$ cat src/rtl/apb_pkg.sv
// Shared APB definitions used by the masters and by this completer.
package apb_pkg;

  typedef enum logic [1:0] {
    ST_IDLE,
    ST_SETUP,
    ST_ACCESS
  } apb_state;

  localparam int APB_ADDR_W = 32;
  localparam int APB_DATA_W = 8;
  localparam logic [APB_ADDR_W-1:0] ADDER_BASE_ADDR = 32'hD0AD00;

endpackage

$ cat src/rtl/apb_regfile.sv
// Byte-wide register file: writable registers 0..NUM_REGS-2 plus a constant
// read-only ID register at the top index.
module apb_regfile
  import apb_pkg::*;
#(
  parameter int                    NUM_REGS = 8,
  parameter logic [APB_DATA_W-1:0] ID_VALUE = 8'hA5,
  parameter int                    IDX_W    = (NUM_REGS > 1) ? $clog2(NUM_REGS) : 1
) (
  input  logic                  pclk,
  input  logic                  preset,
  input  logic                  we,
  input  logic [IDX_W-1:0]      idx,
  input  logic [APB_DATA_W-1:0] wdata,
  output logic [APB_DATA_W-1:0] rdata
);

  logic [APB_DATA_W-1:0] mem [NUM_REGS-1];

  // NOTE: the array is small and software expects zeros after reset, so every
  // entry is reset; a large RAM-style array would be left unreset instead.
  always_ff @(posedge pclk or posedge preset) begin
    if (preset) begin
      for (int i = 0; i < NUM_REGS - 1; i++) mem[i] <= '0;
    end else if (we) begin
      // The ID index never matches here, so writes to it are dropped.
      for (int i = 0; i < NUM_REGS - 1; i++) begin
        if (idx == IDX_W'(i)) mem[i] <= wdata;
      end
    end
  end

  // NOTE: rdata gets a default before the loop so no path leaves it unassigned
  // (which would infer a latch).
  always_comb begin
    rdata = ID_VALUE;
    for (int i = 0; i < NUM_REGS - 1; i++) begin
      if (idx == IDX_W'(i)) rdata = mem[i];
    end
  end

endmodule

$ cat src/rtl/apb_slave_regfile.sv
// APB3 completer for a small byte-wide register file with programmable wait
// states and PSLVERR on out-of-range or read-only accesses.
module apb_slave_regfile
  import apb_pkg::*;
#(
  parameter logic [APB_ADDR_W-1:0] BASE_ADDR   = ADDER_BASE_ADDR,
  parameter int                    NUM_REGS    = 8,
  parameter int                    WAIT_CYCLES = 0,
  parameter logic [APB_DATA_W-1:0] ID_VALUE    = 8'hA5
) (
  input  logic                  pclk,
  input  logic                  preset,
  input  logic                  psel_i,
  input  logic                  penable_i,
  input  logic [APB_ADDR_W-1:0] paddr_i,
  input  logic                  pwrite_i,
  input  logic [APB_DATA_W-1:0] pwdata_i,
  output logic                  pready_o,
  output logic [APB_DATA_W-1:0] prdata_o,
  output logic                  pslverr_o
);

  localparam int IDX_W = (NUM_REGS > 1) ? $clog2(NUM_REGS) : 1;
  localparam int CNT_W = 4;

  apb_state state, state_nxt;
  logic [CNT_W-1:0]      cnt;
  logic [APB_ADDR_W-1:0] cap_addr;
  logic                  cap_write;
  logic [APB_DATA_W-1:0] cap_wdata;

  logic                  setup, done, hit, ro_hit, rf_we;
  logic [APB_ADDR_W-1:0] offset;
  logic [IDX_W-1:0]      idx;
  logic [APB_DATA_W-1:0] rf_rdata;

  assign setup = (state == ST_IDLE) && psel_i && !penable_i;
  assign done  = (state == ST_ACCESS) && psel_i && penable_i && (cnt == '0);

  // NOTE: clocked state uses non-blocking assignments so every flop samples
  // pre-edge values regardless of statement order.
  always_ff @(posedge pclk or posedge preset) begin
    if (preset) state <= ST_IDLE;
    else        state <= state_nxt;
  end

  always_comb begin
    state_nxt = state;
    unique case (state)
      ST_IDLE:   if (setup) state_nxt = ST_ACCESS;
      ST_ACCESS: if (!psel_i || done) state_nxt = ST_IDLE;
      default:   state_nxt = ST_IDLE;
    endcase
  end

  // Captured request and wait counter; pwdata_i is only looked at during setup.
  always_ff @(posedge pclk or posedge preset) begin
    if (preset) begin
      cnt       <= '0;
      cap_addr  <= '0;
      cap_write <= 1'b0;
      cap_wdata <= '0;
    end else if (setup) begin
      cnt       <= CNT_W'(WAIT_CYCLES);
      cap_addr  <= paddr_i;
      cap_write <= pwrite_i;
      cap_wdata <= pwdata_i;
    end else if ((state == ST_ACCESS) && psel_i && penable_i && (cnt != '0)) begin
      cnt <= cnt - 1'b1;
    end
  end

  // Subtraction wraps for addresses below the base, hence the explicit >= test.
  assign offset = cap_addr - BASE_ADDR;
  assign hit    = (cap_addr >= BASE_ADDR) && (offset < APB_ADDR_W'(NUM_REGS));
  assign idx    = offset[IDX_W-1:0];
  assign ro_hit = hit && (idx == IDX_W'(NUM_REGS - 1));

  always_comb begin
    pready_o  = done;
    pslverr_o = done && (!hit || (cap_write && ro_hit));
    prdata_o  = (done && !cap_write && hit) ? rf_rdata : '0;
    rf_we     = done && cap_write && hit;
  end

  apb_regfile #(
    .NUM_REGS (NUM_REGS),
    .ID_VALUE (ID_VALUE),
    .IDX_W    (IDX_W)
  ) u_regfile (
    .pclk   (pclk),
    .preset (preset),
    .we     (rf_we),
    .idx    (idx),
    .wdata  (cap_wdata),
    .rdata  (rf_rdata)
  );

endmodule

$ cat config.mk
export PLATFORM = ihp-sg13g2
export DESIGN_NAME = apb_slave_regfile
export DESIGN_NICKNAME = d
export VERILOG_FILES = /design/src/rtl/apb_pkg.sv /design/src/rtl/apb_regfile.sv /design/src/rtl/apb_slave_regfile.sv
export SDC_FILE = /design/constraint.sdc
export NUM_CORES = 1
export LEC_CHECK = 0
export BUFFER_PORTS_ARGS = -buffer_cell sg13g2_buf_2
export CELL_PAD_IN_SITES_DETAIL_PLACEMENT = 1
export CELL_PAD_IN_SITES_GLOBAL_PLACEMENT = 1
export CORE_MARGIN = 17
export CORE_UTILIZATION = 44
export DETAILED_ROUTE_END_ITERATION = 10
export PLACE_DENSITY = 0.84
export SLEW_MARGIN = 20
export SYNTH_ARGS = -nofsm -noshare
export SYNTH_HDL_FRONTEND = slang
export SYNTH_HIERARCHICAL = 1
export SYNTH_SLANG_ARGS = --single-unit
export TNS_END_PERCENT = 1
$ cat constraint.sdc
create_clock -name pclk -period 1.7 [get_ports pclk]
set_input_delay 0.085 -clock pclk [delete_from_list [all_inputs] [get_ports pclk]]
set_output_delay 0.085 -clock pclk [all_outputs]
set_load 0.005 [all_outputs]
$ cat ihp-sg13g2_excerpts/config.mk
# Excerpt of ihp-sg13g2/config.mk
# A value set with ?= is a default, which the design's own settings replace.
export DONT_USE_CELLS += \
sg13g2_lgcp_1 \
sg13g2_sighold \
sg13g2_slgcp_1 \
sg13g2_dfrbp_2
export CORE_MARGIN ?= 17.5
export PLACE_DENSITY ?= 0.65
export MIN_ROUTING_LAYER    ?= Metal2
export MAX_ROUTING_LAYER    ?= Metal5
$ cat ihp-sg13g2_excerpts/tech.lef
# Excerpt of ihp-sg13g2/lef/sg13g2_tech.lef
LAYER Metal1
  TYPE ROUTING ;
  DIRECTION HORIZONTAL ;
  PITCH 0.42 ;
  WIDTH 0.16 ;
END Metal1
LAYER Metal2
  TYPE ROUTING ;
  DIRECTION VERTICAL ;
  PITCH 0.48 ;
  WIDTH 0.20 ;
END Metal2
LAYER Metal3
  TYPE ROUTING ;
  DIRECTION HORIZONTAL ;
  PITCH 0.42 ;
  WIDTH 0.20 ;
END Metal3
LAYER Metal4
  TYPE ROUTING ;
  DIRECTION VERTICAL ;
  PITCH 0.48 ;
  WIDTH 0.20 ;
END Metal4
LAYER Metal5
  TYPE ROUTING ;
  DIRECTION HORIZONTAL ;
  PITCH 0.42 ;
  WIDTH 0.20 ;
END Metal5
# Excerpt of ihp-sg13g2/lef/sg13g2_stdcell.lef
SITE CoreSite
  CLASS CORE ;
  SIZE 0.48 BY 3.78 ;
END CoreSite
$ cat ihp-sg13g2_excerpts/setRC.tcl
# Excerpt of ihp-sg13g2/setRC.tcl
# kohm/um and pF/um, for estimates until the routed wires are extracted.
set_layer_rc -layer Metal2 -resistance 2.53519E-03 -capacitance 1.69121E-04
set_layer_rc -layer Metal3 -resistance 1.54329E-03 -capacitance 1.82832E-04
set_layer_rc -layer Metal4 -resistance 6.31424E-04 -capacitance 1.66454E-04
set_layer_rc -layer Metal5 -resistance 6.84051E-04 -capacitance 8.57431E-05
set_wire_rc -signal -resistance 2.07259E-03 -capacitance 1.73072E-04
set_wire_rc -clock -resistance 2.48603E-03 -capacitance 1.44812E-04
$ cat ihp-sg13g2_excerpts/cells.lib
/* Excerpt of the cell library that the flow read, with its values unchanged. It holds, for a
   selection of cell families, the type with the most instances after synthesis of run 1. It also
   covers part of the worst setup path after layout of run 1. Some of that path's arcs have their
   delay table, with only the index points near the path's slews and loads. Of an arc's conditions,
   only those that set its delay on the path are kept. Further tables are examples, with their first
   few index points only. Everything else is left out. */
/* ihp-sg13g2/lib/sg13g2_stdcell_typ_1p20V_25C.lib */
library (sg13g2_stdcell_typ_1p20V_25C) {
  delay_model : table_lookup;
  capacitive_load_unit (1,pf);
  leakage_power_unit : "1pW";
  time_unit : "1ns";
  voltage_unit : "1V";
  input_threshold_pct_fall : 50;
  input_threshold_pct_rise : 50;
  nom_temperature : 25;
  nom_voltage : 1.2;
  output_threshold_pct_fall : 50;
  output_threshold_pct_rise : 50;
  slew_lower_threshold_pct_fall : 20;
  slew_lower_threshold_pct_rise : 20;
  slew_upper_threshold_pct_fall : 80;
  slew_upper_threshold_pct_rise : 80;
  operating_conditions (sg13g2_stdcell_typ_1p20V_25C) {
    process : 1;
    temperature : 25;
    voltage : 1.2;
  }
  lu_table_template (TIMING_DELAY_7x7ds1) {
    variable_1 : input_net_transition;
    variable_2 : total_output_net_capacitance;
  }
  power_lut_template (passive_POWER_7x1ds1) {
    variable_1 : input_transition_time;
  }
  cell (sg13g2_a21o_1) {
    area : 12.7008;
    pin (X) {
      direction : "output";
      function : "((A1*A2)+B1)";
      timing () {
        related_pin : "A2";
        timing_sense : positive_unate;
        timing_type : combinational;
        when : "!B1";
        cell_rise (TIMING_DELAY_7x7ds1) {
          index_1 ("0.0186, 0.0966");
          index_2 ("0.001, 0.0234");
          values ( \
            "0.0846909, 0.155278", \
            "0.117911, 0.188922" \
          );
        }
      }
    }
    pin (A1) {
      direction : "input";
      capacitance : 0.00271758;
    }
    pin (A2) {
      direction : "input";
      capacitance : 0.00280734;
    }
    pin (B1) {
      direction : "input";
      capacitance : 0.00263163;
    }
  }
  cell (sg13g2_and2_2) {
    area : 10.8864;
    pin (X) {
      direction : "output";
      function : "(A*B)";
      timing () {
        related_pin : "A";
        timing_sense : positive_unate;
        timing_type : combinational;
        cell_rise (TIMING_DELAY_7x7ds1) {
          index_1 ("0.0186, 0.0966, 0.174");
          index_2 ("0.001, 0.0468");
          values ( \
            "0.0820807, 0.159907", \
            "0.118442, 0.19711", \
            "0.144467, 0.225039" \
          );
        }
      }
    }
    pin (A) {
      direction : "input";
      capacitance : 0.00253864;
    }
    pin (B) {
      direction : "input";
      capacitance : 0.00255322;
    }
  }
  cell (sg13g2_dfrbpq_1) {
    area : 48.9888;
    cell_leakage_power : 510.516;
    pin (Q) {
      direction : "output";
      function : "IQ";
      timing () {
        related_pin : "CLK";
        timing_sense : non_unate;
        timing_type : rising_edge;
        cell_rise (TIMING_DELAY_7x7ds1) {
          index_1 ("0.0186, 0.0966");
          index_2 ("0.001, 0.0234, 0.039");
          values ( \
            "0.156312, 0.221556, 0.264872", \
            "0.193883, 0.259702, 0.303134" \
          );
        }
      }
    }
    pin (CLK) {
      direction : "input";
      capacitance : 0.00276968;
      internal_power () {
        rise_power (passive_POWER_7x1ds1) {
          index_1 ("0.0186, 0.0966, 0.174");
          values ( \
            "0.0110468, 0.0106605, 0.0106869" \
          );
        }
      }
    }
    pin (D) {
      direction : "input";
      capacitance : 0.00141962;
    }
    pin (RESET_B) {
      direction : "input";
      capacitance : 0.00508666;
    }
    ff (IQ,IQN) {
      clear : "RESET_B'";
      clocked_on : "CLK";
      next_state : "D";
    }
  }
  cell (sg13g2_inv_1) {
    area : 5.4432;
    cell_leakage_power : 63.0032;
    pin (Y) {
      direction : "output";
      function : "!(A)";
    }
    pin (A) {
      direction : "input";
      capacitance : 0.00286745;
    }
  }
  cell (sg13g2_mux2_1) {
    area : 18.144;
    cell_leakage_power : 246.339;
    pin (X) {
      direction : "output";
      function : "(!S*A0)+(S*A1)";
      timing () {
        related_pin : "S";
        timing_sense : negative_unate;
        timing_type : combinational;
        when : "(A0 * !A1)";
        cell_fall (TIMING_DELAY_7x7ds1) {
          index_1 ("0.0186, 0.0966, 0.174, 0.3294");
          index_2 ("0.001, 0.0234");
          values ( \
            "0.138607, 0.204684", \
            "0.171992, 0.237997", \
            "0.193266, 0.259153", \
            "0.223782, 0.289763" \
          );
        }
      }
    }
    pin (A0) {
      direction : "input";
      capacitance : 0.00278055;
    }
    pin (A1) {
      direction : "input";
      capacitance : 0.00288461;
    }
    pin (S) {
      direction : "input";
      capacitance : 0.00505031;
    }
  }
  cell (sg13g2_nand2b_1) {
    area : 9.072;
    cell_leakage_power : 128.618;
    pin (Y) {
      direction : "output";
      function : "!(!A_N*B)";
    }
    pin (A_N) {
      direction : "input";
      capacitance : 0.00224218;
    }
    pin (B) {
      direction : "input";
      capacitance : 0.00302537;
    }
  }
  cell (sg13g2_nor2b_2) {
    area : 12.7008;
    pin (Y) {
      direction : "output";
      function : "!(A+!B_N)";
      timing () {
        related_pin : "B_N";
        timing_sense : positive_unate;
        timing_type : combinational;
        cell_rise (TIMING_DELAY_7x7ds1) {
          index_1 ("0.0186, 0.0966, 0.174");
          index_2 ("0.001, 0.0468, 0.078");
          values ( \
            "0.0785573, 0.213982, 0.30378", \
            "0.116584, 0.252127, 0.34221", \
            "0.14183, 0.278166, 0.368214" \
          );
        }
      }
    }
    pin (A) {
      direction : "input";
      capacitance : 0.00567165;
    }
    pin (B_N) {
      direction : "input";
      capacitance : 0.00268047;
    }
  }
  cell (sg13g2_o21ai_1) {
    area : 9.072;
    cell_leakage_power : 126.64;
    pin (Y) {
      direction : "output";
      function : "!((A1+A2)*B1)";
    }
    pin (A1) {
      direction : "input";
      capacitance : 0.00337155;
    }
    pin (A2) {
      direction : "input";
      capacitance : 0.0033406;
    }
    pin (B1) {
      direction : "input";
      capacitance : 0.00320963;
    }
  }
}
### Use of the excerpt's cells after synthesis of run 1

Instances and area:

| library cell | number | area (µm²) |
|---|---|---|
| mux2_1 | 104 | 1887.0 |
| dfrbpq_1 | 102 | 4996.9 |
| nand2b_1 | 23 | 208.7 |
| o21ai_1 | 21 | 190.5 |
| inv_1 | 15 | 81.6 |
| nor2b_2 | 5 | 63.5 |
| a21o_1 | 2 | 25.4 |
| other types (27) | 125 | 1471.1 |
| all cells | 397 | 8924.7 |

### Cell delays on the worst setup path of the routed design of run 1

Extracted parasitics: loads include the wires, and delays are computed at the effective capacitance, not at the whole load.

| launch | value |
|---|---|
| kind | flip-flop to flip-flop |
| launch clock arrival | 0.2942 ns |

Arc by arc:

| library cell | timing arc | transitions | input wire delay (ns) | input slew (ns) | output load (pF) | arc delay (ns) | output arrival (ns) |
|---|---|---|---|---|---|---|---|
| dfrbpq_1 | CLK->Q | rise->rise | 0.0000 | 0.0306 | 0.0124 | 0.1954 | 0.4895 |
| and2_2 | A->X | rise->rise | 0.0002 | 0.0594 | 0.0147 | 0.1244 | 0.6142 |
| a21o_1 | A2->X | rise->rise | 0.0002 | 0.0473 | 0.0215 | 0.1617 | 0.7761 |
| a21oi_2 | A2->Y | rise->fall | 0.0001 | 0.0985 | 0.0123 | 0.0956 | 0.8717 |
| or4_1 | A->X | fall->fall | 0.0002 | 0.0600 | 0.0173 | 0.2633 | 1.1352 |
| nor3_2 | C->Y | fall->rise | 0.0002 | 0.0896 | 0.0115 | 0.1163 | 1.2518 |
| nor2b_2 | B_N->Y | rise->rise | 0.0002 | 0.1128 | 0.0102 | 0.1491 | 1.4011 |
| and3_2 | B->X | rise->rise | 0.0001 | 0.0596 | 0.0528 | 0.2356 | 1.6367 |
| mux2_1 | S->X | rise->fall | 0.0008 | 0.1257 | 0.0046 | 0.1907 | 1.8282 |

| end of the path | value |
|---|---|
| data arrival time | 1.8282 ns |
| required time | 1.8730 ns |
| path slack | 0.0447 ns |

==> results.sh, run 1 <==
export IMPL_arrival_ns=1.83
export IMPL_wl_metal2_mm=11.0
export IMPL_multi_input_area_um2=3630
export IMPL_synth_cell_types=34
export IMPL_period_share=0.974
export IMPL_power_density_nw_per_um2=590
export IMPL_insertion_delay_ns=0.30
export IMPL_violations="max-fanout violations"
export IMPL_drive_above_1_share=0.246
export IMPL_timing_hold_ws_ns=0.0299
export IMPL_h_tree_depth=4
export IMPL_globalRouteTotalUtil=0.0843
export IMPL_drv_fanout=1
export IMPL_cts_sinks=102
export IMPL_grt_max_degree=17
export IMPL_path_class="reg2reg"
export IMPL_hold_viol_final=0
export IMPL_yosys_warnings=4
export IMPL_outcome="complete, but fails checks"
export IMPL_setup_viol=0
export IMPL_leakage_nw=574
export IMPL_max_freq_mhz=604
export IMPL_ys_seq_area_frac=0.560
export IMPL_final_setup_tns_ns=0
export IMPL_fillerInstances=1142
export IMPL_cts_tree="done"
export IMPL_diodes=0
export IMPL_clk_pin_slew_ns=0.03
export IMPL_worst_slew_pin_transition_ns=0.288
export IMPL_coreArea_um2=19900
export IMPL_wl_metal3_mm=7.57
export IMPL_pin_count=55
export IMPL_max_cap_violations=0
export IMPL_areaGrowthSynthToFinish_pct=27.0
export IMPL_skew_ns=0.00551
export IMPL_ant_nets=0
export IMPL_hp_class="in2reg"
export IMPL_irDropWorstVdd_uv=6390
export IMPL_design_area_um2=11300
export IMPL_drt_drc_violations_left=0
export IMPL_grt_pass1_vias=3971
export IMPL_syn_area_um2=8930
export IMPL_drt_iter0_drc=215
export IMPL_grt_pass1_wl_mm=29.1
export IMPL_wl_metal4_um=749
export IMPL_utilization=0.570
export IMPL_cp_start_kind="flip-flop"
export IMPL_grt_overflow=0
export IMPL_portBuffers=54
export IMPL_mostFrequentLayoutCell="mux2_1"
export IMPL_rows=37
export IMPL_clockBufferDepth=2
export IMPL_avgViaCountPerCell=6.71
export IMPL_dieArea_um2=31100
export IMPL_min_period_ns=1.66
export IMPL_slew_headroom=0.885
export IMPL_cp_max_fo=8
export IMPL_antenna_found_initial=0
export IMPL_dp_hpwl_mm=12.7
export IMPL_ys_ff_latch=102
export IMPL_placed_cell_area_um2=9580
export IMPL_cp_end_kind="flip-flop"
export IMPL_first_pass_iters=4
export IMPL_report_final_slew_viol_count=0
export IMPL_clockRootBuffer="buf_8"
export IMPL_wire_per_inst_um=34.4
export IMPL_required_ns=1.87
export IMPL_gp_congestion=0.544
export IMPL_syn_avg_cell_area_um2=22.5
export IMPL_layout_common_cells="mux2_1 (104), dfrbpq_1 (95), buf_2 (69)"
export IMPL_seqCellArea_um2=5010
export IMPL_die_y_um=176
export IMPL_start_util=0.449
export IMPL_die_w_um=176
export IMPL_fin_nets=598
export IMPL_taps=0
export IMPL_vias=3764
export IMPL_drt_total_wl_mm=19.3
export IMPL_syn_nets=442
export IMPL_numCtsBuffers=17
export IMPL_synthCells=397
per-stage QoR:
stage                     cells  power, mW  setup slack, ns
final                       561       6.69           0.0447
after global routing        561       6.91          -0.0337
after CTS                   551       6.58          0.00347
after detailed placement    482       4.39           0.0359
after global placement      482       4.35           0.0644
after floorplan             397       4.18           0.0544
path summary, 6_finish.rpt:
| path | from | endpoint | slack (ns) | depth (start not counted) |
|---|---|---|---|---|
| max in group asynchronous | preset | u_regfile/mem[31] | 1.06 | 4 |
| worst max-delay path | cap_addr[10] | u_regfile/mem[26] | 0.04 | 8 |
| worst max register to register | cap_addr[10] | u_regfile/mem[26] | 0.04 | 8 |
| min in group asynchronous | preset | u_regfile/mem[20] | 0.14 | 2 |
| worst min-delay path | psel_i | state[1] | 0.03 | 3 |
| worst min register to register | u_regfile/mem[51] | u_regfile/mem[51] | 0.32 | 1 |
worst max-delay path: stages, from the launching register on:
cell      delay [ns]
dfrbpq_1        0.20
and2_2          0.12
a21o_1          0.16
a21oi_2         0.10
or4_1           0.26
nor3_2          0.12
nor2b_2         0.15
and3_2          0.24
mux2_1          0.19
report_power, final:
group	internal (mW)	total, mW	switching (mW)
Clock	1.43	2.14	0.718
Sequential	3.52	3.71	0.191
Combinational	0.444	0.833	0.389
synthesized netlist by cell type, drive strengths merged:
cell / instances / area, um2
or2: 4 / 36.3
nor2b: 10 / 109
dfrbpq: 102 / 5000
xor2: 1 / 14.5
inv: 16 / 88.9
or3: 2 / 25.4
o21ai: 21 / 191
nand3b: 4 / 50.8
a21oi: 12 / 109
a21o: 2 / 25.4
nand2: 15 / 120
buf: 19 / 263
nand4: 1 / 10.9
nor4: 13 / 250
mux4: 1 / 38.1
nor2: 6 / 43.5
mux2: 104 / 1890
a221oi: 5 / 72.6
and3: 3 / 38.1
or4: 2 / 29.0
nand3: 5 / 45.4
and4: 2 / 29.0
nand2b: 23 / 209
a22oi: 10 / 108
and2: 6 / 54.4
nor3: 8 / 79.8
flip-flops by register name, summed over array words and instances, names as in the netlist:
| name | count |
|---|---|
| cap_write | 1 |
| cap_addr | 32 |
| u_regfile/mem | 56 |
| cap_wdata | 8 |
| cnt | 4 |
| state | 1 |
routing by layer:
| metal | share of wire | vias up | GRT usage |
|---|---|---|---|
| Metal1 | - | 1839 | - |
| Metal5 | 0.00026 | - | 0 |
| Metal3 | 0.39 | 117 | 0.119 |
| Metal2 | 0.57 | 1804 | 0.231 |
| Metal4 | 0.039 | 4 | 0 |
layout make-up:
cell class | count | share of cell area
sequential | 102 | 0.442
inverter | 16 | 0.00785
multi-input combinational | 260 | 0.321
clock inverter | 10 | 0.00480
timing repair buffer | 156 | 0.159
clock buffer | 17 | 0.0661
what timing repair did:
item | in CTS | in global routing
hold buffers | 42 | 0
setup endpoints to repair | 7 | 62
setup buffers | 0 | 11
gates resized for setup | 3 | 37
endpoints found under the hold margin | 42 | 0
pin swaps | 0 | 14
logic make-up (layout without fill, tap and decap cells):
| logic type | count (synthesis) | count (layout) | share of synthesized area |
|---|---|---|---|
| muxes | 105 | 105 | 0.216 |
| xor gates and xnor gates | 1 | 1 | 0.00163 |
| buffers and inverters | 35 | 199 | 0.0394 |
| AOI/OAI and AO/OA | 50 | 50 | 0.0567 |
| and+or+nand+nor | 104 | 104 | 0.127 |
| DFF | 102 | 102 | 0.560 |
Note: power is estimated with default switching activity, not from simulation.
==> inputs of run 2 (changes only) <==
==> constraint.sdc (replaced) <==
create_clock -name pclk -period 1.7 [get_ports pclk]
set_input_delay 0.34 -clock pclk [delete_from_list [all_inputs] [get_ports pclk]]
set_output_delay 0.34 -clock pclk [all_outputs]
set_load 0.005 [all_outputs]
==> run 2 against run 1 <==
Against the previous run: the run ends with max-fanout violations, negative setup slack unresolved; global-route usage up 0.26 points; design area down 3.9%; worst hold slack better by 0.17 ns; sequential share of layout area is 1.9 points higher; die area stayed put; clock skew grew 0.0055 ns; critical path depth shrank 1; via count is essentially flat; first-iteration DRC count grew 18%; critical path type is now reg2out; critical endpoint is now prdata_o[3].
==> results.sh, run 2 (synthesized netlist as in run 1, its figures left out) <==
export IMPL_layout_common_cells="mux2_1 (104), dfrbpq_1 (86), buf_2 (64)"
export IMPL_path_class="reg2out"
export IMPL_grtUsagemetal2=0.236
export IMPL_fin_cells=538
export IMPL_dieArea_um2=31100
export IMPL_hold_viol_final=0
export IMPL_wire_per_inst_um=37.0
export IMPL_setup_viol=65
export IMPL_clockRootBuffer="buf_8"
export IMPL_clk_pin_slew_ns=0.03
export IMPL_hp_class="in2reg"
export IMPL_outcome="complete, but fails checks"
export IMPL_areaGrowthSynthToFinish_pct=22.0
export IMPL_gr_usage_metal4=0.00333
export IMPL_largest_register_ffs=56
export IMPL_drv_fanout=1
export IMPL_leakage_nw=589
export IMPL_use_metal3=0.122
export IMPL_numCtsBuffers=17
export IMPL_cts_sinks=102
export IMPL_coreArea_um2=19900
export IMPL_max_stage_delay_ns=0.26
export IMPL_cp_end_kind="output port"
export IMPL_cp_max_fo=8
export IMPL_first_pass_iters=4
export IMPL_h_tree_depth=4
export IMPL_drt_total_wl_mm=19.9
export IMPL_dp_cells=487
export IMPL_portBuffers=54
export IMPL_cp_start_kind="flip-flop"
export IMPL_power_density_nw_per_um2=618
export IMPL_gp_congestion=0.546
export IMPL_ant_nets=0
export IMPL_drt_iter0_drc=253
export IMPL_die_w_um=176
export IMPL_worst_slew_pin_transition_ns=0.248
export IMPL_grt_overflow=0
export IMPL_cp_top_family="simple AND/OR/NAND/NOR gates"
export IMPL_rows=37
export IMPL_taps=0
export IMPL_globalRouteTotalUtil=0.0869
export IMPL_rsz0062_at_grt="yes"
export IMPL_insertion_delay_ns=0.30
export IMPL_start_util=0.449
export IMPL_critPathBufInv=2
export IMPL_postCtsHoldBufs=0
export IMPL_largest_register="u_regfile/mem"
export IMPL_min_period_ns=1.84
export IMPL_skew_ns=0.0110
export IMPL_dp_hpwl_mm=13.2
export IMPL_required_ns=1.36
export IMPL_drt_drc_violations_left=0
export IMPL_clockBufferDepth=2
export IMPL_die_y_um=176
export IMPL_busiest_layer="Metal2"
export IMPL_diodes=0
export IMPL_grt_max_degree=17
export IMPL_fin_ws_ns=-0.140
export IMPL_irDropWorstVdd_uv=3240
export IMPL_grt_pass1_vias=3904
export IMPL_pin_count=55
export IMPL_antenna_found_initial=0
export IMPL_report_final_slew_viol_count=0
export IMPL_arrival_ns=1.50
export IMPL_fin_nets=575
export IMPL_grt_pass1_wl_mm=29.7
export IMPL_vias=3763
export IMPL_max_cap_violations=0
export IMPL_mostFrequentLayoutCell="mux2_1"
export IMPL_drive_above_1_share=0.279
export IMPL_violations="max-fanout violations, negative setup slack"
export IMPL_worstPathCellList="or2_1 -> a21o_1 -> and4_1 -> or4_1 -> buf_8 -> nor4_2 -> buf_2"
export IMPL_slew_headroom=0.901
export IMPL_avgViaCountPerCell=6.99
export IMPL_max_freq_mhz=544
export IMPL_cts_tree="done"
export IMPL_cpMaxStageDelayCell="or4_1"
export IMPL_final_setup_tns_ns=-5.66
export IMPL_period_share=1.08
export IMPL_largest_registers="u_regfile/mem (56), cap_addr (32), cap_wdata (8)"
==> run 2: changes by cell type in the layout (fill, tap and decap cells not counted), moves of 3 or more <==
cell | before | now
dlygate4sd3_1 | 42 | 0
buf_1 | 32 | 49
dfrbpq_1 | 95 | 86
dfrbpq_2 | 7 | 16
buf_2 | 69 | 64
buf_8 | 8 | 12
buf_4 | 6 | 9
==> run 2: per-layer routing <==
metal / wire length (um) / vias up
Metal1: - / 1798
Metal2: 11000 / 1809
Metal3: 7900 / 156
Metal4: 1000 / 0
Metal5: 0 / -
==> run 2: power by group <==
group          switching, mW  internal, mW
logic                  0.445         0.440
registers              0.176          3.53
clock network          0.716          1.43
==> run 2: through the flow <==
stage	power, mW	util	hold slack, ns	cell area (um2)	setup slack (ns)
floorplan	4.18	-	0.280	8930	0.0544
global placement	4.37	0.486	0.298	9650	0.0614
detailed placement	4.41	0.486	0.308	9650	-0.00304
CTS	6.68	0.541	0.190	10700	-0.128
global route	6.94	0.548	0.181	10900	-0.227
finish	6.74	0.548	0.200	10900	-0.140
==> run 2: final cells by class <==
class / count / area (um2)
fillers: 1194 / 8980
multi-input cells: 260 / 3640
clock inverters: 10 / 54.4
flip-flops and latches: 102 / 5030
clock buffers: 17 / 749
repair buffers: 133 / 1330
inverters: 16 / 90.7
==> run 2: path summary, 6_finish.rpt <==
check                                   from                end  slack [ns]  cells after the start
max                              cap_addr[8]        prdata_o[3]       -0.14                      7
min                              paddr_i[14]       cap_addr[14]        0.20                      3
max reg2reg                      cap_addr[8]   u_regfile/mem[2]       -0.12                     11
min reg2reg                u_regfile/mem[45]  u_regfile/mem[45]        0.32                      1
max in group asynchronous             preset  u_regfile/mem[10]        0.88                      4
min in group asynchronous             preset  u_regfile/mem[21]        0.34                      2
==> run 2: timing repair <==
action | 4_1_cts | 5_1_grt
resized for setup | 36 | 23
endpoints found under the setup margin | 56 | 65
pin swaps | 16 | 21
setup buffers | 14 | 10
==> run 2: worst register-to-register path, delay by kind of cell (launching register included) <==
family          cells  stage delay [ns]
simple gates        6             0.82
buf+inv             3             0.38
flops               1             0.19
mux                 1             0.18
compound gates      1             0.15
==> inputs of run 3 (changes only) <==
--- a/config.mk
+++ b/config.mk
@@ -5,12 +5,12 @@
 export SDC_FILE = /design/constraint.sdc
 export NUM_CORES = 1
 export LEC_CHECK = 0
-export BUFFER_PORTS_ARGS = -buffer_cell sg13g2_buf_2
 export CELL_PAD_IN_SITES_DETAIL_PLACEMENT = 1
 export CELL_PAD_IN_SITES_GLOBAL_PLACEMENT = 1
 export CORE_MARGIN = 17
-export CORE_UTILIZATION = 44
+export CORE_UTILIZATION = 47
 export DETAILED_ROUTE_END_ITERATION = 10
+export DONT_BUFFER_PORTS = 1
 export PLACE_DENSITY = 0.84
 export SLEW_MARGIN = 20
 export SYNTH_ARGS = -nofsm -noshare
==> run 3 against run 2 <==
Against the previous run: the flow still finishes with violations (max-fanout violations, negative setup slack); global-route usage fell by 0.39 points; sequential share of layout area rose by 4.1 points; via count fell by 8.1%.
==> results.sh, run 3 (synthesized netlist as in run 1, its figures left out) <==
export IMPL_drt_total_wl_mm=17.8
export IMPL_rows=35
export IMPL_fin_ws_ns=-0.0968
export IMPL_wire_per_inst_um=37.0
export IMPL_antenna_found_initial=0
export IMPL_insertion_delay_ns=0.34
export IMPL_globalRouteTotalUtil=0.0830
export IMPL_vias=3457
export IMPL_cp_max_fo=8
export IMPL_areaGrowthSynthToFinish_pct=11.8
export IMPL_clk_pin_slew_ns=0.04
export IMPL_largest_register="u_regfile/mem"
export IMPL_hp_class="in2reg"
export IMPL_required_ns=1.36
export IMPL_worst_slew_pin_transition_ns=0.250
export IMPL_largest_register_ffs=56
export IMPL_grt_max_degree=17
export IMPL_start_util=0.491
export IMPL_gp_congestion=0.548
export IMPL_arrival_ns=1.46
export IMPL_path_class="reg2out"
export IMPL_die_y_um=172
export IMPL_irDropWorstVdd_uv=10600
export IMPL_fin_cells=483
export IMPL_ant_nets=0
export IMPL_clockBufferDepth=2
export IMPL_taps=0
export IMPL_r2r_start="cap_addr[14]"
export IMPL_diodes=0
export IMPL_skew_ns=0.00948
export IMPL_power_density_nw_per_um2=583
export IMPL_drive_above_1_share=0.180
export IMPL_numCtsBuffers=17
export IMPL_coreArea_um2=18200
export IMPL_cts_sinks=102
export IMPL_setup_viol=40
export IMPL_first_pass_iters=4
export IMPL_mostFrequentLayoutCell="mux2_1"
export IMPL_drt_iter0_drc=212
export IMPL_report_final_slew_viol_count=0
export IMPL_pre_cts_ws_ns=-0.00262
export IMPL_largest_registers="u_regfile/mem (56), cap_addr (32), cap_wdata (8)"
export IMPL_utilization=0.549
export IMPL_drv_fanout=1
export IMPL_min_period_ns=1.80
export IMPL_die_w_um=172
export IMPL_grt_pass1_vias=3641
export IMPL_violations="max-fanout violations, negative setup slack"
export IMPL_max_freq_mhz=557
export IMPL_rsz0062_at_grt="yes"
export IMPL_crit_start="cap_addr[14]"
export IMPL_portBuffers=0
export IMPL_dieArea_um2=29500
export IMPL_fillerInstances=1091
export IMPL_grt_overflow=0
export IMPL_slew_headroom=0.900
export IMPL_layout_common_cells="mux2_1 (104), dfrbpq_1 (92), buf_1 (53)"
export IMPL_clockRootBuffer="buf_4"
export IMPL_outcome="complete, but fails checks"
export IMPL_period_share=1.06
export IMPL_postCtsHoldBufs=0
export IMPL_cp_end_kind="output port"
export IMPL_drt_drc_violations_left=0
export IMPL_hold_start="paddr_i[21]"
export IMPL_dp_hpwl_mm=12.8
export IMPL_leakage_nw=529
export IMPL_grt_pass1_wl_mm=27.0
export IMPL_max_cap_violations=0
export IMPL_cts_tree="done"
export IMPL_avgViaCountPerCell=7.16
export IMPL_cp_start_kind="flip-flop"
export IMPL_h_tree_depth=4
export IMPL_hold_viol_final=0
export IMPL_dp_cells=435
export IMPL_pin_count=55
export IMPL_fin_nets=520
-- run 3: changes by cell type in the layout (fill, tap and decap cells not counted), sizes merged --
cell / previous run / this run
buf: 150 / 95
-- run 3: worst paths after layout --
kind | to | slack (ns) | cells after the start
setup reg to reg | u_regfile/mem[32] | -0.08 | 10
setup / recovery | prdata_o[4] | -0.1 | 6
hold reg to reg | cnt[3] | 0.31 | 1
max in group asynchronous | u_regfile/mem[3] | 0.98 | 3
min in group asynchronous | u_regfile/mem[47] | 0.29 | 2
hold / removal | cap_addr[21] | 0.09 | 2
-- run 3: where the power goes --
group,switching [mW],internal (mW)
clock,0.592,0.729
combinational,0.390,0.406
sequential,0.182,3.52
-- run 3: metrics by stage --
| step | setup TNS (ns) | hold WS, ns | instance area, um2 | total power, mW |
|---|---|---|---|---|
| floorplan | 0 | 0.280 | 8930 | 4.18 |
| global placement | 0 | 0.297 | 9150 | 4.34 |
| detailed placement | -0.00262 | 0.308 | 9150 | 4.37 |
| CTS | -0.915 | 0.0760 | 9740 | 5.74 |
| global route | -5.73 | 0.0744 | 9970 | 6.01 |
| finish | -1.78 | 0.0906 | 9970 | 5.82 |
-- run 3: worst max-delay path: stages (launching register included) --
cell and delay, ns:
dfrbpq_1 0.22, nand3b_1 0.17, nor4_1 0.17, o21ai_1 0.10
or2_1 0.15, buf_8 0.10, nor4_2 0.21
-- run 3: area by class of cell --
| cell class | count | area [um2] | area share |
|---|---|---|---|
| Multi-Input combinational cell | 260 | 3640 | 0.365 |
| Clock inverter | 10 | 54.4 | 0.00546 |
| Timing Repair Buffer | 78 | 782 | 0.0784 |
| Inverter | 16 | 88.9 | 0.00891 |
| Clock buffer | 17 | 392 | 0.0393 |
| Sequential cell | 102 | 5020 | 0.503 |
-- run 3: per-layer routing --
metal / GRT usage / vias up / routed length, um
Metal5: 0 / - / 0
Metal3: 0.124 / 112 / 7410
Metal1: - / 1672 / -
Metal4: 0.000769 / 0 / 735
Metal2: 0.219 / 1673 / 9700
-- run 3: repair_timing --
item,CTS,global route
gates resized for setup,23,30
setup buffers,5,16
setup endpoints to repair,33,60
pin swaps,11,24
